### config.mk
export PLATFORM = asap7
export DESIGN_NAME = detector_jogada_flat
export DESIGN_NICKNAME = d
export VERILOG_FILES = /design/src/rtl/detector_jogada_pkg.sv /design/src/rtl/detector_jogada_if.sv /design/src/rtl/detector_jogada_filtro_debounce.sv /design/src/rtl/detector_jogada.sv /design/src/flat_wrapper.sv
export SDC_FILE = /design/constraint.sdc
export NUM_CORES = 1
export LEC_CHECK = 0
export CORE_MARGIN = 2.5
export CORE_UTILIZATION = 50
export CORNER = TC
export DETAILED_ROUTE_END_ITERATION = 10
export DONT_BUFFER_PORTS = 1
export GPL_TIMING_DRIVEN = 0
export PLACE_DENSITY = 0.78
export SETUP_SLACK_MARGIN = 10.0
export SYNTH_ARGS = -nofsm -noshare
export SYNTH_HDL_FRONTEND = slang
export SYNTH_SLANG_ARGS = --single-unit
### constraint.sdc
# times in ps, capacitances in fF
create_clock -name clock -period 378 [get_ports clock]
set_input_delay 75.6 -clock clock [delete_from_list [all_inputs] [get_ports clock]]
set_output_delay 75.6 -clock clock [all_outputs]
set_load 1 [all_outputs]
### src/rtl/detector_jogada_pkg.sv
// rtl/detector_jogada_pkg.sv - shared FSM encoding, note constants and note encoder
package detector_jogada_pkg;

  typedef enum logic [1:0] {
    OCIOSO      = 2'd0,
    FILTRANDO   = 2'd1,
    PRESSIONADO = 2'd2,
    SOLTANDO    = 2'd3
  } estado_t;

  localparam int NOTA_NENHUMA = 0;

  // Lowest set bit wins so a chord reports its lowest note.
  function automatic int codifica(input logic [31:0] vetor);
    codifica = NOTA_NENHUMA;
    for (int i = 31; i >= 0; i--) begin
      if (vetor[i]) codifica = i + 1;
    end
  endfunction

endpackage

### src/rtl/detector_jogada_if.sv
// rtl/detector_jogada_if.sv - raw player inputs and conditioned note/key events
interface detector_jogada_if #(
  parameter int NUM_BOTOES = 13,
  parameter int NOTA_W     = 4,
  parameter int DURACAO_W  = 16
);
  logic                  enable;
  logic [NUM_BOTOES-1:0] botoes;
  logic                  right_arrow_pressed;
  logic                  left_arrow_pressed;
  logic                  enter_pressed;
  logic [NOTA_W-1:0]     nota;
  logic                  nota_ativa;
  logic                  inicio_nota;
  logic                  nota_feita;
  logic [DURACAO_W-1:0]  duracao;
  logic                  multiplas;
  logic                  press_right;
  logic                  press_left;
  logic                  press_enter;

  modport master (
    output enable, botoes, right_arrow_pressed, left_arrow_pressed, enter_pressed,
    input  nota, nota_ativa, inicio_nota, nota_feita, duracao, multiplas,
           press_right, press_left, press_enter
  );

  modport slave (
    input  enable, botoes, right_arrow_pressed, left_arrow_pressed, enter_pressed,
    output nota, nota_ativa, inicio_nota, nota_feita, duracao, multiplas,
           press_right, press_left, press_enter
  );
endinterface

### src/rtl/detector_jogada_filtro_debounce.sv
// rtl/detector_jogada_filtro_debounce.sv - 1-bit synchroniser, debouncer and press pulse
// Optional periodic re-pulse while the debounced level stays high (REPEAT_EN).
module detector_jogada_filtro_debounce #(
  parameter int DEBOUNCE_TIME = 100,
  parameter int REPEAT_TIME   = 1000,
  parameter bit REPEAT_EN     = 1'b0
) (
  input  logic clock,
  input  logic reset,
  input  logic nivel_i,
  output logic pulso_o
);
  localparam int CNT_W = $clog2(DEBOUNCE_TIME + 1);
  localparam int REP_W = $clog2(REPEAT_TIME + 1);

  logic             meta_q, sinc_q, nivel_q, nivel_d, pulso_q, pulso_d;
  logic [CNT_W-1:0] cnt_q, cnt_d;
  logic [REP_W-1:0] rep_q, rep_d;

  always_ff @(posedge clock or negedge reset) begin
    if (!reset) begin
      meta_q  <= 1'b0;
      sinc_q  <= 1'b0;
      nivel_q <= 1'b0;
      pulso_q <= 1'b0;
      cnt_q   <= '0;
      rep_q   <= '0;
    end else begin
      meta_q  <= nivel_i;
      sinc_q  <= meta_q;
      nivel_q <= nivel_d;
      pulso_q <= pulso_d;
      cnt_q   <= cnt_d;
      rep_q   <= rep_d;
    end
  end

  always_comb begin
    nivel_d = nivel_q;
    pulso_d = 1'b0;
    cnt_d   = cnt_q;
    rep_d   = rep_q;
    if (sinc_q != nivel_q) begin
      if (cnt_q == CNT_W'(DEBOUNCE_TIME - 1)) begin
        nivel_d = sinc_q;
        cnt_d   = '0;
        if (sinc_q) begin
          pulso_d = 1'b1;
          rep_d   = '0;
        end
      end else begin
        cnt_d = cnt_q + 1'b1;
      end
    end else begin
      cnt_d = '0;
      if (REPEAT_EN && nivel_q) begin
        if (rep_q == REP_W'(REPEAT_TIME - 1)) begin
          pulso_d = 1'b1;
          rep_d   = '0;
        end else begin
          rep_d = rep_q + 1'b1;
        end
      end
    end
  end

  assign pulso_o = pulso_q;

endmodule

### src/rtl/detector_jogada.sv
// rtl/detector_jogada.sv - note button debounce/encode FSM plus arrow/enter key pulses
// Optional feature macro: ARROW_AUTO_REPEAT_EN (arrow keys re-pulse every REPEAT_TIME cycles).
module detector_jogada
  import detector_jogada_pkg::*;
#(
  parameter int NUM_BOTOES    = 13,
  parameter int NOTA_W        = 4,
  parameter int DEBOUNCE_TIME = 100,
  parameter int DURACAO_W     = 16,
  parameter int REPEAT_TIME   = 1000
) (
  input  logic              clock,
  input  logic              reset,
  detector_jogada_if.slave  io
);
`ifdef ARROW_AUTO_REPEAT_EN
  localparam bit ARROW_REPEAT = 1'b1;
`else
  localparam bit ARROW_REPEAT = 1'b0;
`endif

  localparam int CNT_W = $clog2(DEBOUNCE_TIME + 1);

  estado_t               estado_q, estado_d;
  logic [NUM_BOTOES-1:0] meta_q, s_botoes_q, amostra_q, amostra_d;
  logic [CNT_W-1:0]      cnt_q, cnt_d;
  logic [NOTA_W-1:0]     nota_q, nota_d;
  logic [DURACAO_W-1:0]  dur_q, dur_d, dur_inc;
  logic                  mult_q, mult_d, inicio_q, inicio_d, feita_q, feita_d;

  always_ff @(posedge clock or negedge reset) begin
    if (!reset) begin
      estado_q   <= OCIOSO;
      meta_q     <= '0;
      s_botoes_q <= '0;
      amostra_q  <= '0;
      cnt_q      <= '0;
      nota_q     <= '0;
      dur_q      <= '0;
      mult_q     <= 1'b0;
      inicio_q   <= 1'b0;
      feita_q    <= 1'b0;
    end else begin
      estado_q   <= estado_d;
      meta_q     <= io.botoes;
      s_botoes_q <= meta_q;
      amostra_q  <= amostra_d;
      cnt_q      <= cnt_d;
      nota_q     <= nota_d;
      dur_q      <= dur_d;
      mult_q     <= mult_d;
      inicio_q   <= inicio_d;
      feita_q    <= feita_d;
    end
  end

  assign dur_inc = (dur_q == '1) ? dur_q : dur_q + 1'b1;

  always_comb begin
    estado_d  = estado_q;
    amostra_d = amostra_q;
    cnt_d     = cnt_q;
    nota_d    = nota_q;
    dur_d     = dur_q;
    mult_d    = mult_q;
    inicio_d  = 1'b0;
    feita_d   = 1'b0;
    case (estado_q)
      OCIOSO: begin
        if (io.enable && (s_botoes_q != '0)) begin
          amostra_d = s_botoes_q;
          cnt_d     = '0;
          estado_d  = FILTRANDO;
        end
      end
      FILTRANDO: begin
        if (s_botoes_q == '0) begin
          estado_d = OCIOSO;
        end else if (s_botoes_q != amostra_q) begin
          amostra_d = s_botoes_q;
          cnt_d     = '0;
        end else if (cnt_q == CNT_W'(DEBOUNCE_TIME - 1)) begin
          estado_d = PRESSIONADO;
          nota_d   = NOTA_W'(codifica(32'(amostra_q)));
          mult_d   = ($countones(amostra_q) > 1);
          dur_d    = '0;
          inicio_d = 1'b1;
        end else begin
          cnt_d = cnt_q + 1'b1;
        end
      end
      PRESSIONADO: begin
        dur_d = dur_inc;
        if (s_botoes_q != amostra_q) begin
          estado_d = SOLTANDO;
          cnt_d    = '0;
        end
      end
      SOLTANDO: begin
        dur_d = dur_inc;
        if (s_botoes_q == amostra_q) begin
          estado_d = PRESSIONADO;
        end else if (s_botoes_q != '0) begin
          cnt_d = '0;
        end else if (cnt_q == CNT_W'(DEBOUNCE_TIME - 1)) begin
          estado_d = OCIOSO;
          feita_d  = 1'b1;
        end else begin
          cnt_d = cnt_q + 1'b1;
        end
      end
      default: estado_d = OCIOSO;
    endcase
    // Losing the turn aborts silently and freezes the reported note/duration.
    if (!io.enable && (estado_q != OCIOSO)) begin
      estado_d = OCIOSO;
      nota_d   = nota_q;
      mult_d   = mult_q;
      dur_d    = dur_q;
      inicio_d = 1'b0;
      feita_d  = 1'b0;
    end
  end

  assign io.nota        = nota_q;
  assign io.nota_ativa  = (estado_q == PRESSIONADO) || (estado_q == SOLTANDO);
  assign io.inicio_nota = inicio_q;
  assign io.nota_feita  = feita_q;
  assign io.duracao     = dur_q;
  assign io.multiplas   = mult_q;

  detector_jogada_filtro_debounce #(
    .DEBOUNCE_TIME(DEBOUNCE_TIME), .REPEAT_TIME(REPEAT_TIME), .REPEAT_EN(ARROW_REPEAT)
  ) u_right (
    .clock(clock), .reset(reset), .nivel_i(io.right_arrow_pressed), .pulso_o(io.press_right)
  );

  detector_jogada_filtro_debounce #(
    .DEBOUNCE_TIME(DEBOUNCE_TIME), .REPEAT_TIME(REPEAT_TIME), .REPEAT_EN(ARROW_REPEAT)
  ) u_left (
    .clock(clock), .reset(reset), .nivel_i(io.left_arrow_pressed), .pulso_o(io.press_left)
  );

  detector_jogada_filtro_debounce #(
    .DEBOUNCE_TIME(DEBOUNCE_TIME), .REPEAT_TIME(REPEAT_TIME), .REPEAT_EN(1'b0)
  ) u_enter (
    .clock(clock), .reset(reset), .nivel_i(io.enter_pressed), .pulso_o(io.press_enter)
  );

endmodule

### src/flat_wrapper.sv
// flat-port wrapper written by rule: the top's interface ports become plain ports
module detector_jogada_flat import detector_jogada_pkg::*;
#(
  parameter int NUM_BOTOES    = 13,
  parameter int NOTA_W        = 4,
  parameter int DEBOUNCE_TIME = 100,
  parameter int DURACAO_W     = 16,
  parameter int REPEAT_TIME   = 1000
)
  (clock, reset, io_enable, io_botoes, io_right_arrow_pressed, io_left_arrow_pressed, io_enter_pressed, io_nota, io_nota_ativa, io_inicio_nota, io_nota_feita, io_duracao, io_multiplas, io_press_right, io_press_left, io_press_enter);
  detector_jogada_if #(.NUM_BOTOES(NUM_BOTOES), .NOTA_W(NOTA_W), .DURACAO_W(DURACAO_W)) io_i ();
  input  logic clock;
  input  logic reset;
  input wire logic [$bits(io_i.enable)-1:0] io_enable;
  input wire logic [$bits(io_i.botoes)-1:0] io_botoes;
  input wire logic [$bits(io_i.right_arrow_pressed)-1:0] io_right_arrow_pressed;
  input wire logic [$bits(io_i.left_arrow_pressed)-1:0] io_left_arrow_pressed;
  input wire logic [$bits(io_i.enter_pressed)-1:0] io_enter_pressed;
  output wire logic [$bits(io_i.nota)-1:0] io_nota;
  output wire logic [$bits(io_i.nota_ativa)-1:0] io_nota_ativa;
  output wire logic [$bits(io_i.inicio_nota)-1:0] io_inicio_nota;
  output wire logic [$bits(io_i.nota_feita)-1:0] io_nota_feita;
  output wire logic [$bits(io_i.duracao)-1:0] io_duracao;
  output wire logic [$bits(io_i.multiplas)-1:0] io_multiplas;
  output wire logic [$bits(io_i.press_right)-1:0] io_press_right;
  output wire logic [$bits(io_i.press_left)-1:0] io_press_left;
  output wire logic [$bits(io_i.press_enter)-1:0] io_press_enter;
  assign io_i.enable = io_enable;
  assign io_i.botoes = io_botoes;
  assign io_i.right_arrow_pressed = io_right_arrow_pressed;
  assign io_i.left_arrow_pressed = io_left_arrow_pressed;
  assign io_i.enter_pressed = io_enter_pressed;
  assign io_nota = io_i.nota;
  assign io_nota_ativa = io_i.nota_ativa;
  assign io_inicio_nota = io_i.inicio_nota;
  assign io_nota_feita = io_i.nota_feita;
  assign io_duracao = io_i.duracao;
  assign io_multiplas = io_i.multiplas;
  assign io_press_right = io_i.press_right;
  assign io_press_left = io_i.press_left;
  assign io_press_enter = io_i.press_enter;
  detector_jogada #(.NUM_BOTOES(NUM_BOTOES), .NOTA_W(NOTA_W), .DEBOUNCE_TIME(DEBOUNCE_TIME), .DURACAO_W(DURACAO_W), .REPEAT_TIME(REPEAT_TIME)) u_core (.clock(clock), .reset(reset), .io(io_i));
endmodule
# Yosys cells after proc, flatten, opt, wreduce, memory -nomap -nowiden
# Cells that the tools add are included.
[classes]
eq_ne = 27
n_addsub = 17
n_lt_le_gt_ge = 1
reduce_logical = 19
mux = 64
bitwise_logic = 3
[ops]
columns = ["op", "count"]
rows = [
  ["adder 32 bit", 5],
  ["2-to-1 mux 7 bit", 13],
  ["2-to-1 mux 16 bit", 4],
  ["2-to-1 mux 4 bit", 13],
  ["2-to-1 mux 13 bit", 3],
  ["adder 32 x 1 -> 32 bit", 1],
  ["greater-than comparator 32 x 2 -> 1 bit (second input constant)", 1],
  ["case mux 16 bit (2 select lines)", 1],
  ["adder 7 x 1 -> 7 bit (second input constant)", 4],
  ["equality test 7 bit (second input constant)", 4],
  ["case mux 7 bit (4 select lines)", 1],
  ["case mux 13 bit (2 select lines)", 1],
  ["2-to-1 mux 1 bit", 18],
  ["2-to-1 mux 2 bit", 9],
  ["adder 16 x 1 -> 16 bit (second input constant)", 1],
  ["equality test 16 bit (second input constant)", 1],
  ["equality test 13 bit", 1],
  ["zero test 13 bit", 1],
  ["!= test 13 bit", 1],
  ["nonzero test 13 bit", 1],
  ["adder 1 x 1 -> 2 bit", 6],
  ["AND reduction 6 bit", 2],
  ["!= test 2 x 1 -> 1 bit (second input constant)", 4],
  ["!= test 2 bit (second input constant)", 4],
  ["17 further kinds", 31],
]
[totals]
elab_cells = 156
output_inout_bits = 27
ff_bits = 104
input_bits = 19

# Longest topological paths before layout
# Gate-level depths: netlist (run 1).
[logic_depth]
depth_word = 13
mapped_depth = 10
depth_no_buf = 7

# Modules after synthesis
# Synthesis (run 1) repeated with hierarchy kept, for this count alone.
[hier_totals]
cells_unflattened = 520
area_unflattened_um2 = 79.301
[modules_own_cells]
columns = ["module", "cells_each", "seq_area_each_um2", "area_each_um2", "n_inst"]
rows = [
  ["detector_jogada", 382, 26.915, 57.256, 1],
  ["detector_jogada_filtro_debounce", 46, 4.170, 7.348, 3],
]

# Worst setup path after synthesis (run 1)
# OpenSTA, ideal clock, no wires.
[synth_path]
kind = "register -> register"
start = "reg u_core.amostra_q[2]"
end = "reg u_core.nota_q[2] (netlist: u_core.io.nota[2])"
path_buffers = 3
stages_incl_launch_ff = 11
t_required_ps = 359.3
synth_period_minus_slack_ps = 362.1
slack_ps = 15.9
setup_time_ps = 18.7
arrival_ps = 343.4
cell_sequence = "DFFASRHQNx1 BUFx6f XOR2x1 OR4x1 OR4x1 BUFx6f OR5x1 BUFx6f INVx6 AND5x2 AO21x2"
[synth_via]
elab_chain_len = 3
elab_cells_between_ends = 6
cone_classes = "1 x eq/ne; 3 x mux; 1 x bitwise; 1 x reduce/logical"
[synth_rtl]
columns = ["item", "line_no", "text"]
rows = [
  ["start: declaration", "detector_jogada.sv:25", "logic [NUM_BOTOES-1:0] meta_q, s_botoes_q, amostra_q, amostra_d;"],
  ["start signal: assignment", "detector_jogada.sv:47", "amostra_q <= amostra_d;"],
  ["!= test 13 bit or 2-to-1 mux 4 bit (tied branches)", "detector_jogada.sv:79, detector_jogada_pkg.sv:17", ""],
  ["inverter 1 bit (no line) or 2-to-1 mux 4 bit (tied branches)", "n/a", ""],
  ["AND reduction 5 bit (no line) or 2-to-1 mux 4 bit (tied branches)", "n/a", ""],
  ["end signal: assignment", "detector_jogada.sv:49", "nota_q <= nota_d;"],
  ["end: declaration", "detector_jogada.sv:27", "logic [NOTA_W-1:0] nota_q, nota_d;"],
]
# Several ways; a longest one is shown, not always the timed one.
# A chain may end at the register's enable or synchronous reset.

# Worst setup path after layout (run 1)
[layout_path]
start = "reg u_core.s_botoes_q[5]"
end = "reg u_core.nota_q[2] (netlist: u_core.io.nota[2])"
[layout_via]
elab_chain_len = 3
elab_cells_between_ends = 5
cone_classes = "1 x eq/ne; 2 x bitwise; 2 x reduce/logical"
[layout_rtl]
columns = ["item", "line_no", "text"]
rows = [
  ["start: declaration", "detector_jogada.sv:25", ""],
  ["start signal: assignment", "detector_jogada.sv:46", "s_botoes_q <= meta_q;"],
  ["!= test 13 bit or zero test 13 bit (tied branches)", "detector_jogada.sv:79, detector_jogada.sv:77", ""],
  ["inverter 1 bit (no line)", "n/a", ""],
  ["AND reduction 5 bit (no line) (*)", "n/a", ""],
]
# Mark *: on every way between the ends. The rest lies on a longest branch, timed or not.

==> results.ini, run 1 <==
[sta]
rsz0062_at_grt=true
drv_slew=0
setup_ws_ps=16.2
period_needed_ps=362
tightest_slew_ps=199
skew_ps=5.97
worst_hold_slack_ps=4.93
slew_headroom_pct=37.7
setup_viol=0
period_share_pct=95.7
totalNegativeSetupSlack_ps=0
hold_viol_final=0
fmax_mhz=2760

[clocking]
tritoncts=done
clk_path_buf_depth=2
clock-root-buffer=BUFx4
cts.clk_slew.worst_paths_ps=35
cts_num_sinks=104
clk_latency_ps=69
cts_buffers=9
htree_levels=3

[logic_synthesis]
synth_area_per_cell_um2=0.156
synth_top_area_share_pct=50.4
yosys.cell_count.top_type=DFFASRHQNx1
ys.flop_type=DFFASRHQNx1
ys_top_cells_by_count=DFFASRHQNx1 (104), INVx1 (67), NAND2x1 (34), AND2x2 (31)
yosysSeqAreaShare_pct=50.4
synth_cells=502
synthesis.area_um2=78.2
ys_ff_latch=104
synth_cell_type_count=40
synth_area_leaders=DFFASRHQNx1 (50%), XNOR2x2 (4.1%), NAND2x1 (3.8%)
yosysWarnings=1
synth.largest_area_cell=DFFASRHQNx1
ys_async_sr_fraction_pct=100

[global_route]
track_usage_pct=5.57
grt_max_degree=105
grt_pass1_wl_mm=2.26
grt-ovfl-total=0
grt_pass1_vias=4670

[place]
place.gp.congestion=0.551
hpwlAfterDp_um=987
place_ws_ps=-5.23
port_buffers=0

[die]
die_height_um=17.5
io-pin-count=46
fp-row-count=45
core_area_um2=151
initial_core_util_pct=51.8
dieArea_um2=306
die_w_um=17.5

[critical_path]
cp_max_fo=6
critical_path_class=flop to flop
critical_path.top_delay_family=simple AND/OR/NAND/NOR gates
crit_path_start_kind=flop
crit_path_cell_trace=XOR2x2 > OR4x1 > OR4x1 > BUFx6f > OR5x1 > BUFx6f > INVx6 > AND5x2 > AO21x2
end_kind=flop
cp_slowest_cell=DFFASRHQNx1
cp.arrival_ps=416
cp_num_buf_inv=3
required_ps=432
critPathMaxStageDelay_ps=79

[final_layout]
fill_cells=717
layout-drive-gt1-share_pct=32.6
diodes=0
fin_nets=691
syn_to_final_growth_pct=18.1

[routing]
post_drt_wl_per_cell_um=1.83
viasPerCell=6.69
drt_iter0_drc=129
firstDrtPassIters=2
antenna_left=0
drcViolationCount=0
vias=5129
drt-total-wl_mm=1.41

[status]
status=finished clean

[pwr]
vdd_drop_max_v=0.00233
power_uw=599
powerDensity_mw_per_mm2=6490
total_leakage_power_nw=61.3

[job]
maxCapViolCount=0

[worst_hold_path]
hp-class=primary input to flop

==> cells by family (layout without fill, tap and decap cells) <==
kind of cell | Yosys count | after routing | synth area share [%]
other cells | 1 | 104 | 0.0559
flops | 104 | 104 | 50.4
simple gates | 178 | 179 | 21.7
fa+ha+maj | 1 | 1 | 0.168
xor+xnor | 39 | 39 | 8.02
buf+inv | 91 | 162 | 6.88
compound gates | 88 | 88 | 12.8
==> path summary, 6_finish.rpt <==
check,from,endpoint,slack [ps],cells past startpoint
max in group asynchronous,reset,u_core.u_left.pulso_o,298,1
hold / removal,io_enable,u_core.io.nota_feita,5,1
hold reg to reg,u_core.meta_q[2],u_core.s_botoes_q[2],40,1
setup reg to reg,u_core.s_botoes_q[5],u_core.io.nota[2],16,9
setup / recovery,u_core.s_botoes_q[5],u_core.io.nota[2],16,9
min in group asynchronous,reset,u_core.io.inicio_nota,9,1
==> cell usage in the layout (no fill, tap or decap), types with 3 or more instances in the layout <==
master / Yosys / layout
INVx1: 67 / 67
XOR2x2: 18 / 18
AOI211x1: 3 / 3
OA21x2: 25 / 25
AO21x1: 12 / 12
TIEHIx1: 1 / 104
AOI22x1: 3 / 3
AOI21x1: 14 / 14
BUFx6f: 8 / 10
AND2x2: 31 / 31
NAND2x1: 34 / 34
OR3x1: 25 / 25
NOR3x1: 4 / 4
NOR2x1: 10 / 10
OR4x1: 18 / 18
XNOR2x2: 20 / 20
OR2x2: 11 / 11
BUFx3: 2 / 24
AND4x1: 11 / 10
AND3x1: 23 / 23
DFFASRHQNx1: 104 / 104
BUFx4: 0 / 9
OR5x1: 5 / 5
NAND3x1: 3 / 3
BUFx2: 12 / 42
OAI21x1: 10 / 10
OA211x2: 12 / 12
==> worst register-to-register path: stages, from the launching register on <==
cell,delay (ps)
DFFASRHQNx1,79
XOR2x2,34
OR4x1,37
OR4x1,43
BUFx6f,22
OR5x1,50
BUFx6f,24
INVx6,9
AND5x2,31
AO21x2,17
==> power breakdown <==
| part | internal (mW) | switching (mW) |
|---|---|---|
| clock network | 0.0602 | 0.130 |
| logic | 0.0653 | 0.0707 |
| registers | 0.254 | 0.0190 |
==> state kept, by name (all words and copies together) (netlist names), 2 cells and up <==
| name | flops |
|---|---|
| u_core.cnt_q | 7 |
| u_core.u_right.cnt_q | 7 |
| u_core.io.duracao | 16 |
| u_core.meta_q | 13 |
| u_core.u_left.cnt_q | 7 |
| u_core.estado_q | 2 |
| u_core.io.nota | 4 |
| u_core.s_botoes_q | 13 |
| u_core.amostra_q | 13 |
| u_core.u_enter.cnt_q | 7 |
==> cell type report <==
class / instances / area (µm²) / area share, %
Clock buffer: 9 / 0.919 / 0.995
Sequential cell: 104 / 39.4 / 42.7
Clock inverter: 7 / 1.39 / 1.50
Inverter: 68 / 3.05 / 3.30
Multi-Input combinational cell: 307 / 33.5 / 36.3
Timing Repair Buffer: 55 / 4.42 / 4.78
Buffer: 23 / 2.49 / 2.70
Tie cell: 104 / 4.55 / 4.93
Tap cell: 90 / 2.62 / 2.84
==> metal layers <==
layer	routed length [µm]	track usage, %	vias up
M1	-	-	1905
M7	0	0	-
M4	132	2.08	48
M2	482	11.7	2891
M5	44	1.44	0
M6	0	0	0
M3	747	11.8	285
==> timing repair <==
| item | 4_1_cts | 5_1_grt |
|---|---|---|
| setup buffers | 16 | 5 |
| gates cloned | 1 | 0 |
| setup endpoints to repair | 12 | 17 |
| pin swaps | 8 | 1 |
| hold buffers | 28 | 6 |
| endpoints found under the hold margin | 121 | 6 |
==> metrics by stage <==
stage | utilization [%] | area [µm²] | cells
6_report | 61.2 | 92.3 | 767
5_1_grt | 61.2 | 92.3 | 767
4_1_cts | 60.5 | 91.3 | 756
3_5_place_dp | 56.5 | 85.3 | 695
3_3_place_gp | 56.5 | 85.3 | 695
2_1_floorplan | - | 82.7 | 605
No activity file was read; power rests on OpenSTA's default activity.
==> inputs of run 2 (changes only) <==
Clock period 378 ps to 450 ps, I/O delays scaled along.
==> results.ini, run 2 (same netlist as run 1, synthesis figures left out) <==
[status]
status=finished clean

[place]
dpl_cell_area_um2=85.3  ; unchanged
place.gp.congestion=0.551  ; unchanged
hpwlAfterDp_um=987  ; unchanged
port_buffers=0  ; unchanged
place_ws_ps=66.8  ; +72.0 ps
dp_cells=695  ; unchanged

[sta]
drv_slew=0  ; unchanged
period_share_pct=87.1  ; -8.6 points
worst_hold_slack_ps=14.2  ; +9.23 ps
setup_ws_ps=58.1  ; +41.9 ps
totalNegativeSetupSlack_ps=0  ; unchanged
setup_viol=0  ; unchanged
rsz0062_at_grt=false
slew_headroom_pct=41.1  ; +3.3 points
period_needed_ps=392  ; +30.1 ps
fmax_mhz=2550  ; -7.7%
skew_ps=6.10  ; +0.134 ps
tightest_slew_ps=188  ; -10.7 ps
hold_viol_final=0  ; unchanged

[critical_path]
critical_path.top_delay_family=simple AND/OR/NAND/NOR gates
end_kind=flop
crit_path_cell_trace=XOR2x2 > OR4x1 > OR4x1 > BUFx6f > OR5x1 > BUFx6f > INVx6 > AND5x2 > AO21x2
cp_num_buf_inv=3  ; unchanged
cp_max_fo=10  ; +4
crit_path_start_kind=flop
critical_path_class=flop to flop
cp.arrival_ps=445  ; +29 ps
required_ps=503  ; +71 ps
critPathMaxStageDelay_ps=89  ; +10 ps
cp_slowest_cell=DFFASRHQNx1

[clocking]
cts_num_sinks=104  ; unchanged
clock-root-buffer=BUFx4
cts.clk_slew.worst_paths_ps=35  ; about the same
htree_levels=3  ; unchanged
tritoncts=done
clk_path_buf_depth=2  ; unchanged
clk_latency_ps=69  ; about the same
cts_buffers=9  ; unchanged

[routing]
drcViolationCount=0  ; unchanged
viasPerCell=6.69  ; about the same
vias=4870  ; -5.0%
drt_iter0_drc=121  ; -6.2%
post_drt_wl_per_cell_um=1.82  ; -0.79%
drt-total-wl_mm=1.32  ; -5.8%
firstDrtPassIters=3  ; +1
antenna_left=0  ; unchanged

[final_layout]
fill_cells=718  ; +0.14%
layout-drive-gt1-share_pct=28.4  ; -4.3 points
diodes=0  ; unchanged
postLayoutCellArea_um2=89.0  ; -3.7%
post-route-util_pct=58.9  ; -2.3 points
largest_register_ffs=16  ; unchanged
layout_common_cells=DFFASRHQNx1 (104), TIEHIx1 (104), INVx1 (67)
fin_nets=652  ; -5.6%
syn_to_final_growth_pct=13.8
multi_input_area_um2=33.3  ; -0.48%
final_cells=728  ; -5.1%
seqCellArea_um2=39.4  ; unchanged

[pwr]
power_uw=494  ; -17%
vdd_drop_max_v=0.00193  ; -17%
total_leakage_power_nw=57.2  ; -6.7%
powerDensity_mw_per_mm2=5560  ; -14%

[die]
dieArea_um2=306  ; unchanged
die_height_um=17.5  ; unchanged
die_w_um=17.5  ; unchanged
core_area_um2=151  ; unchanged
fp-row-count=45  ; unchanged
io-pin-count=46  ; unchanged
initial_core_util_pct=51.8  ; unchanged

[global_route]
track_usage_pct=5.32  ; -0.25 points
grt_max_degree=105  ; unchanged
grt_pass1_wl_mm=2.17  ; -4.2%
grt_pass1_vias=4471  ; -4.3%
grt-ovfl-total=0  ; unchanged

[job]
maxCapViolCount=0  ; unchanged

[worst_hold_path]
hp-class=primary input to flop

==> run 2: cell count changes in the layout (fill, tap and decap cells not counted), sizes merged <==
cell | before | now
NOR2 | 12 | 11
BUF | 87 | 49
==> run 2: worst reg2reg max path: cells and delay by family, from the launching register on <==
family / cells / stage delay [ps]
compound gates: 1 / 17
xor+xnor: 1 / 40
buf+inv: 3 / 61
flops: 1 / 89
simple gates: 4 / 169
==> run 2: where the power goes <==
part           internal [mW]  switching (mW)
clock                 0.0506           0.109
combinational         0.0484          0.0561
sequential             0.213          0.0168
total                  0.312           0.182
==> run 2: final timing paths <==
kind                                     start               endpoint  slack [ps]  depth (start not counted)
hold reg to reg               u_core.meta_q[2]   u_core.s_botoes_q[2]          39                          1
max in group asynchronous                reset  u_core.u_left.pulso_o         360                          1
hold / removal                io_enter_pressed  u_core.u_enter.meta_q          14                          1
min in group asynchronous                reset  u_core.io.inicio_nota          23                          1
setup reg to reg           u_core.amostra_q[9]      u_core.io.nota[2]          58                          9
setup / recovery           u_core.amostra_q[9]      u_core.io.nota[2]          58                          9
==> run 2: timing repair <==
item,CTS,global route
hold buffers,17,0
setup buffers,0,0
hold endpoints to repair,120,0
==> run 2: final cells by class <==
| cell class | instances | area share [%] |
|---|---|---|
| clock inverters | 7 | 1.56 |
| inverters | 68 | 3.43 |
| clock buffers | 9 | 1.03 |
| repair buffers | 17 | 1.51 |
| flip-flops and latches | 104 | 44.3 |
| multi-input cells | 306 | 37.5 |
| tie cells | 104 | 5.11 |
| well taps | 90 | 2.95 |
| plain buffers | 23 | 2.62 |
==> run 2: layer usage <==
| layer | GRT usage, % | wire [µm] | up-vias |
|---|---|---|---|
| M7 | 0 | 0 | - |
| M6 | 0 | 0 | 0 |
| M5 | 1.44 | 43 | 2 |
| M4 | 2.03 | 113 | 45 |
| M1 | - | - | 1826 |
| M3 | 11.1 | 695 | 238 |
| M2 | 11.3 | 470 | 2759 |
==> inputs of run 3 (changes only) <==
Settings changed: RECOVER_POWER set to 25.
==> results.ini, run 3 (same netlist as run 1, synthesis figures left out) <==
[status]
status=complete, but fails checks
violations=slew limit

[final_layout]
fin_nets=652  ; unchanged
final_cells=728  ; unchanged
multi_input_area_um2=33.3  ; unchanged
largest_register_ffs=16  ; unchanged
syn_to_final_growth_pct=13.7
fill_cells=720  ; +0.28%
layout-drive-gt1-share_pct=28.4  ; unchanged
post-route-util_pct=58.9  ; -0.068 points
diodes=0  ; unchanged
seqCellArea_um2=39.4  ; unchanged
layout_common_cells=DFFASRHQNx1 (104), TIEHIx1 (104), INVx1 (67)

[global_route]
grt_max_degree=105  ; unchanged
track_usage_pct=5.32  ; unchanged
grtUsagem2_pct=11.3  ; unchanged
grtUsagem3_pct=11.1  ; unchanged
grt_pass1_vias=4471  ; unchanged
grt_pass1_wl_mm=2.17  ; unchanged
top_usage_layer=M2
grtUsagem4_pct=2.03  ; unchanged
grt-ovfl-total=0  ; unchanged

[die]
die_w_um=17.5  ; unchanged
core_area_um2=151  ; unchanged
dieArea_um2=306  ; unchanged
fp-row-count=45  ; unchanged
die_height_um=17.5  ; unchanged
initial_core_util_pct=51.8  ; unchanged
io-pin-count=46  ; unchanged

[critical_path]
cp-startpoint=u_core.amostra_q[9]
cp.arrival_ps=445  ; about the same
cp_num_buf_inv=3  ; unchanged
r2r-start=u_core.amostra_q[9]
critical_path_class=flop to flop
critPathMaxStageDelay_ps=89  ; about the same
end_kind=flop
crit_path_cell_trace=XOR2x2 > OR4x1 > OR4x1 > BUFx6f > OR5x1 > BUFx6f > INVx6 > AND5x2 > AO21x2
cp_max_fo=10  ; unchanged
crit_path_start_kind=flop
critical_path.top_delay_family=simple AND/OR/NAND/NOR gates
cp_slowest_cell=DFFASRHQNx1
required_ps=503  ; about the same

[clocking]
clk_path_buf_depth=2  ; unchanged
cts_num_sinks=104  ; unchanged
ctsHoldBuffers=17  ; unchanged
htree_levels=3  ; unchanged
post-cts-setup-buffers=0  ; unchanged
cts_buffers=9  ; unchanged
clock-root-buffer=BUFx4
cts.clk_slew.worst_paths_ps=35  ; about the same
clk_latency_ps=69  ; about the same
tritoncts=done

[routing]
drt_iter0_drc=121  ; unchanged
antenna_left=0  ; unchanged
drt-total-wl_mm=1.32  ; unchanged
viasPerCell=6.69  ; about the same
post_drt_wl_per_cell_um=1.82  ; unchanged
vias=4868  ; -0.041%
drcViolationCount=0  ; unchanged
firstDrtPassIters=3  ; unchanged

[sta]
slew_headroom_pct=-45.4  ; -87 points
totalNegativeSetupSlack_ps=0  ; unchanged
drv_slew=105  ; +105
hold_viol_final=0  ; unchanged
period_needed_ps=392  ; unchanged
setup_viol=0  ; unchanged
skew_ps=6.10  ; unchanged
tightest_slew_ps=465  ; +277 ps
rsz0062_at_grt=false
fmax_mhz=2550  ; unchanged
worst_hold_slack_ps=14.2  ; unchanged
period_share_pct=87.1  ; unchanged

[pwr]
power_uw=495  ; about the same
powerDensity_mw_per_mm2=5570  ; +0.13%
total_leakage_power_nw=57.0  ; -0.30%
vdd_drop_max_v=0.00193  ; about the same

[place]
hpwlAfterDp_um=987  ; unchanged
port_buffers=0  ; unchanged
dp_cells=695  ; unchanged
place.gp.congestion=0.551  ; unchanged

[worst_hold_path]
holdCritStartpoint=io_enter_pressed
hp-class=primary input to flop

[job]
maxCapViolCount=0  ; unchanged

## run 3: changes by cell type in the layout (fill, tap and decap cells not counted)
| cell | delta |
|---|---|
| BUFx2 | +1 |
| BUFx8 | -1 |
## run 3: worst reg2reg max path, stage delays in order (launching register included)
cell         delay (ps)
DFFASRHQNx1          89
XOR2x2               40
OR4x1                35
OR4x1                42
BUFx6f               24
OR5x1                52
BUFx6f               26
INVx6                11
AND5x2               40
AO21x2               17
## run 3: final timing paths
| check | depth (start not counted) | to | slack, ps |
|---|---|---|---|
| max | 9 | u_core.io.nota[2] | 58 |
| min | 1 | u_core.u_enter.meta_q | 14 |
| max reg2reg | 9 | u_core.io.nota[2] | 58 |
| min reg2reg | 1 | u_core.s_botoes_q[2] | 39 |
| max in group asynchronous | 1 | u_core.u_left.pulso_o | 243 |
| min in group asynchronous | 1 | u_core.io.inicio_nota | 105 |
## run 3: power by group
part	leakage (nW)	total [mW]	internal [mW]	switching, mW
sequential	17.2	0.230	0.213	0.0168
combinational	37.4	0.104	0.0481	0.0561
clock	2.37	0.160	0.0506	0.109
total	57.0	0.495	0.312	0.182
## run 3: per-layer routing
layer	vias up	wire length (µm)
M4	45	113
M6	0	0
M2	2757	470
M5	2	43
M3	238	695
M7	-	0
M1	1826	-
## run 3: per-stage QoR
stage	cell area (µm²)	worst slack, ps
floorplan	82.7	87.9
global placement	85.3	67.6
detailed placement	85.3	66.8
CTS	89.0	58.2
global route	88.9	49.0
finish	88.9	58.1
## run 3: layout make-up
cell class                      count  area share (%)
Clock inverter                      7            1.56
Timing Repair Buffer               17            1.39
Multi-Input combinational cell    306            37.5
Tap cell                           90            2.95
Inverter                           68            3.43
Buffer                             23            2.63
Tie cell                          104            5.12
Sequential cell                   104            44.4
Clock buffer                        9            1.03
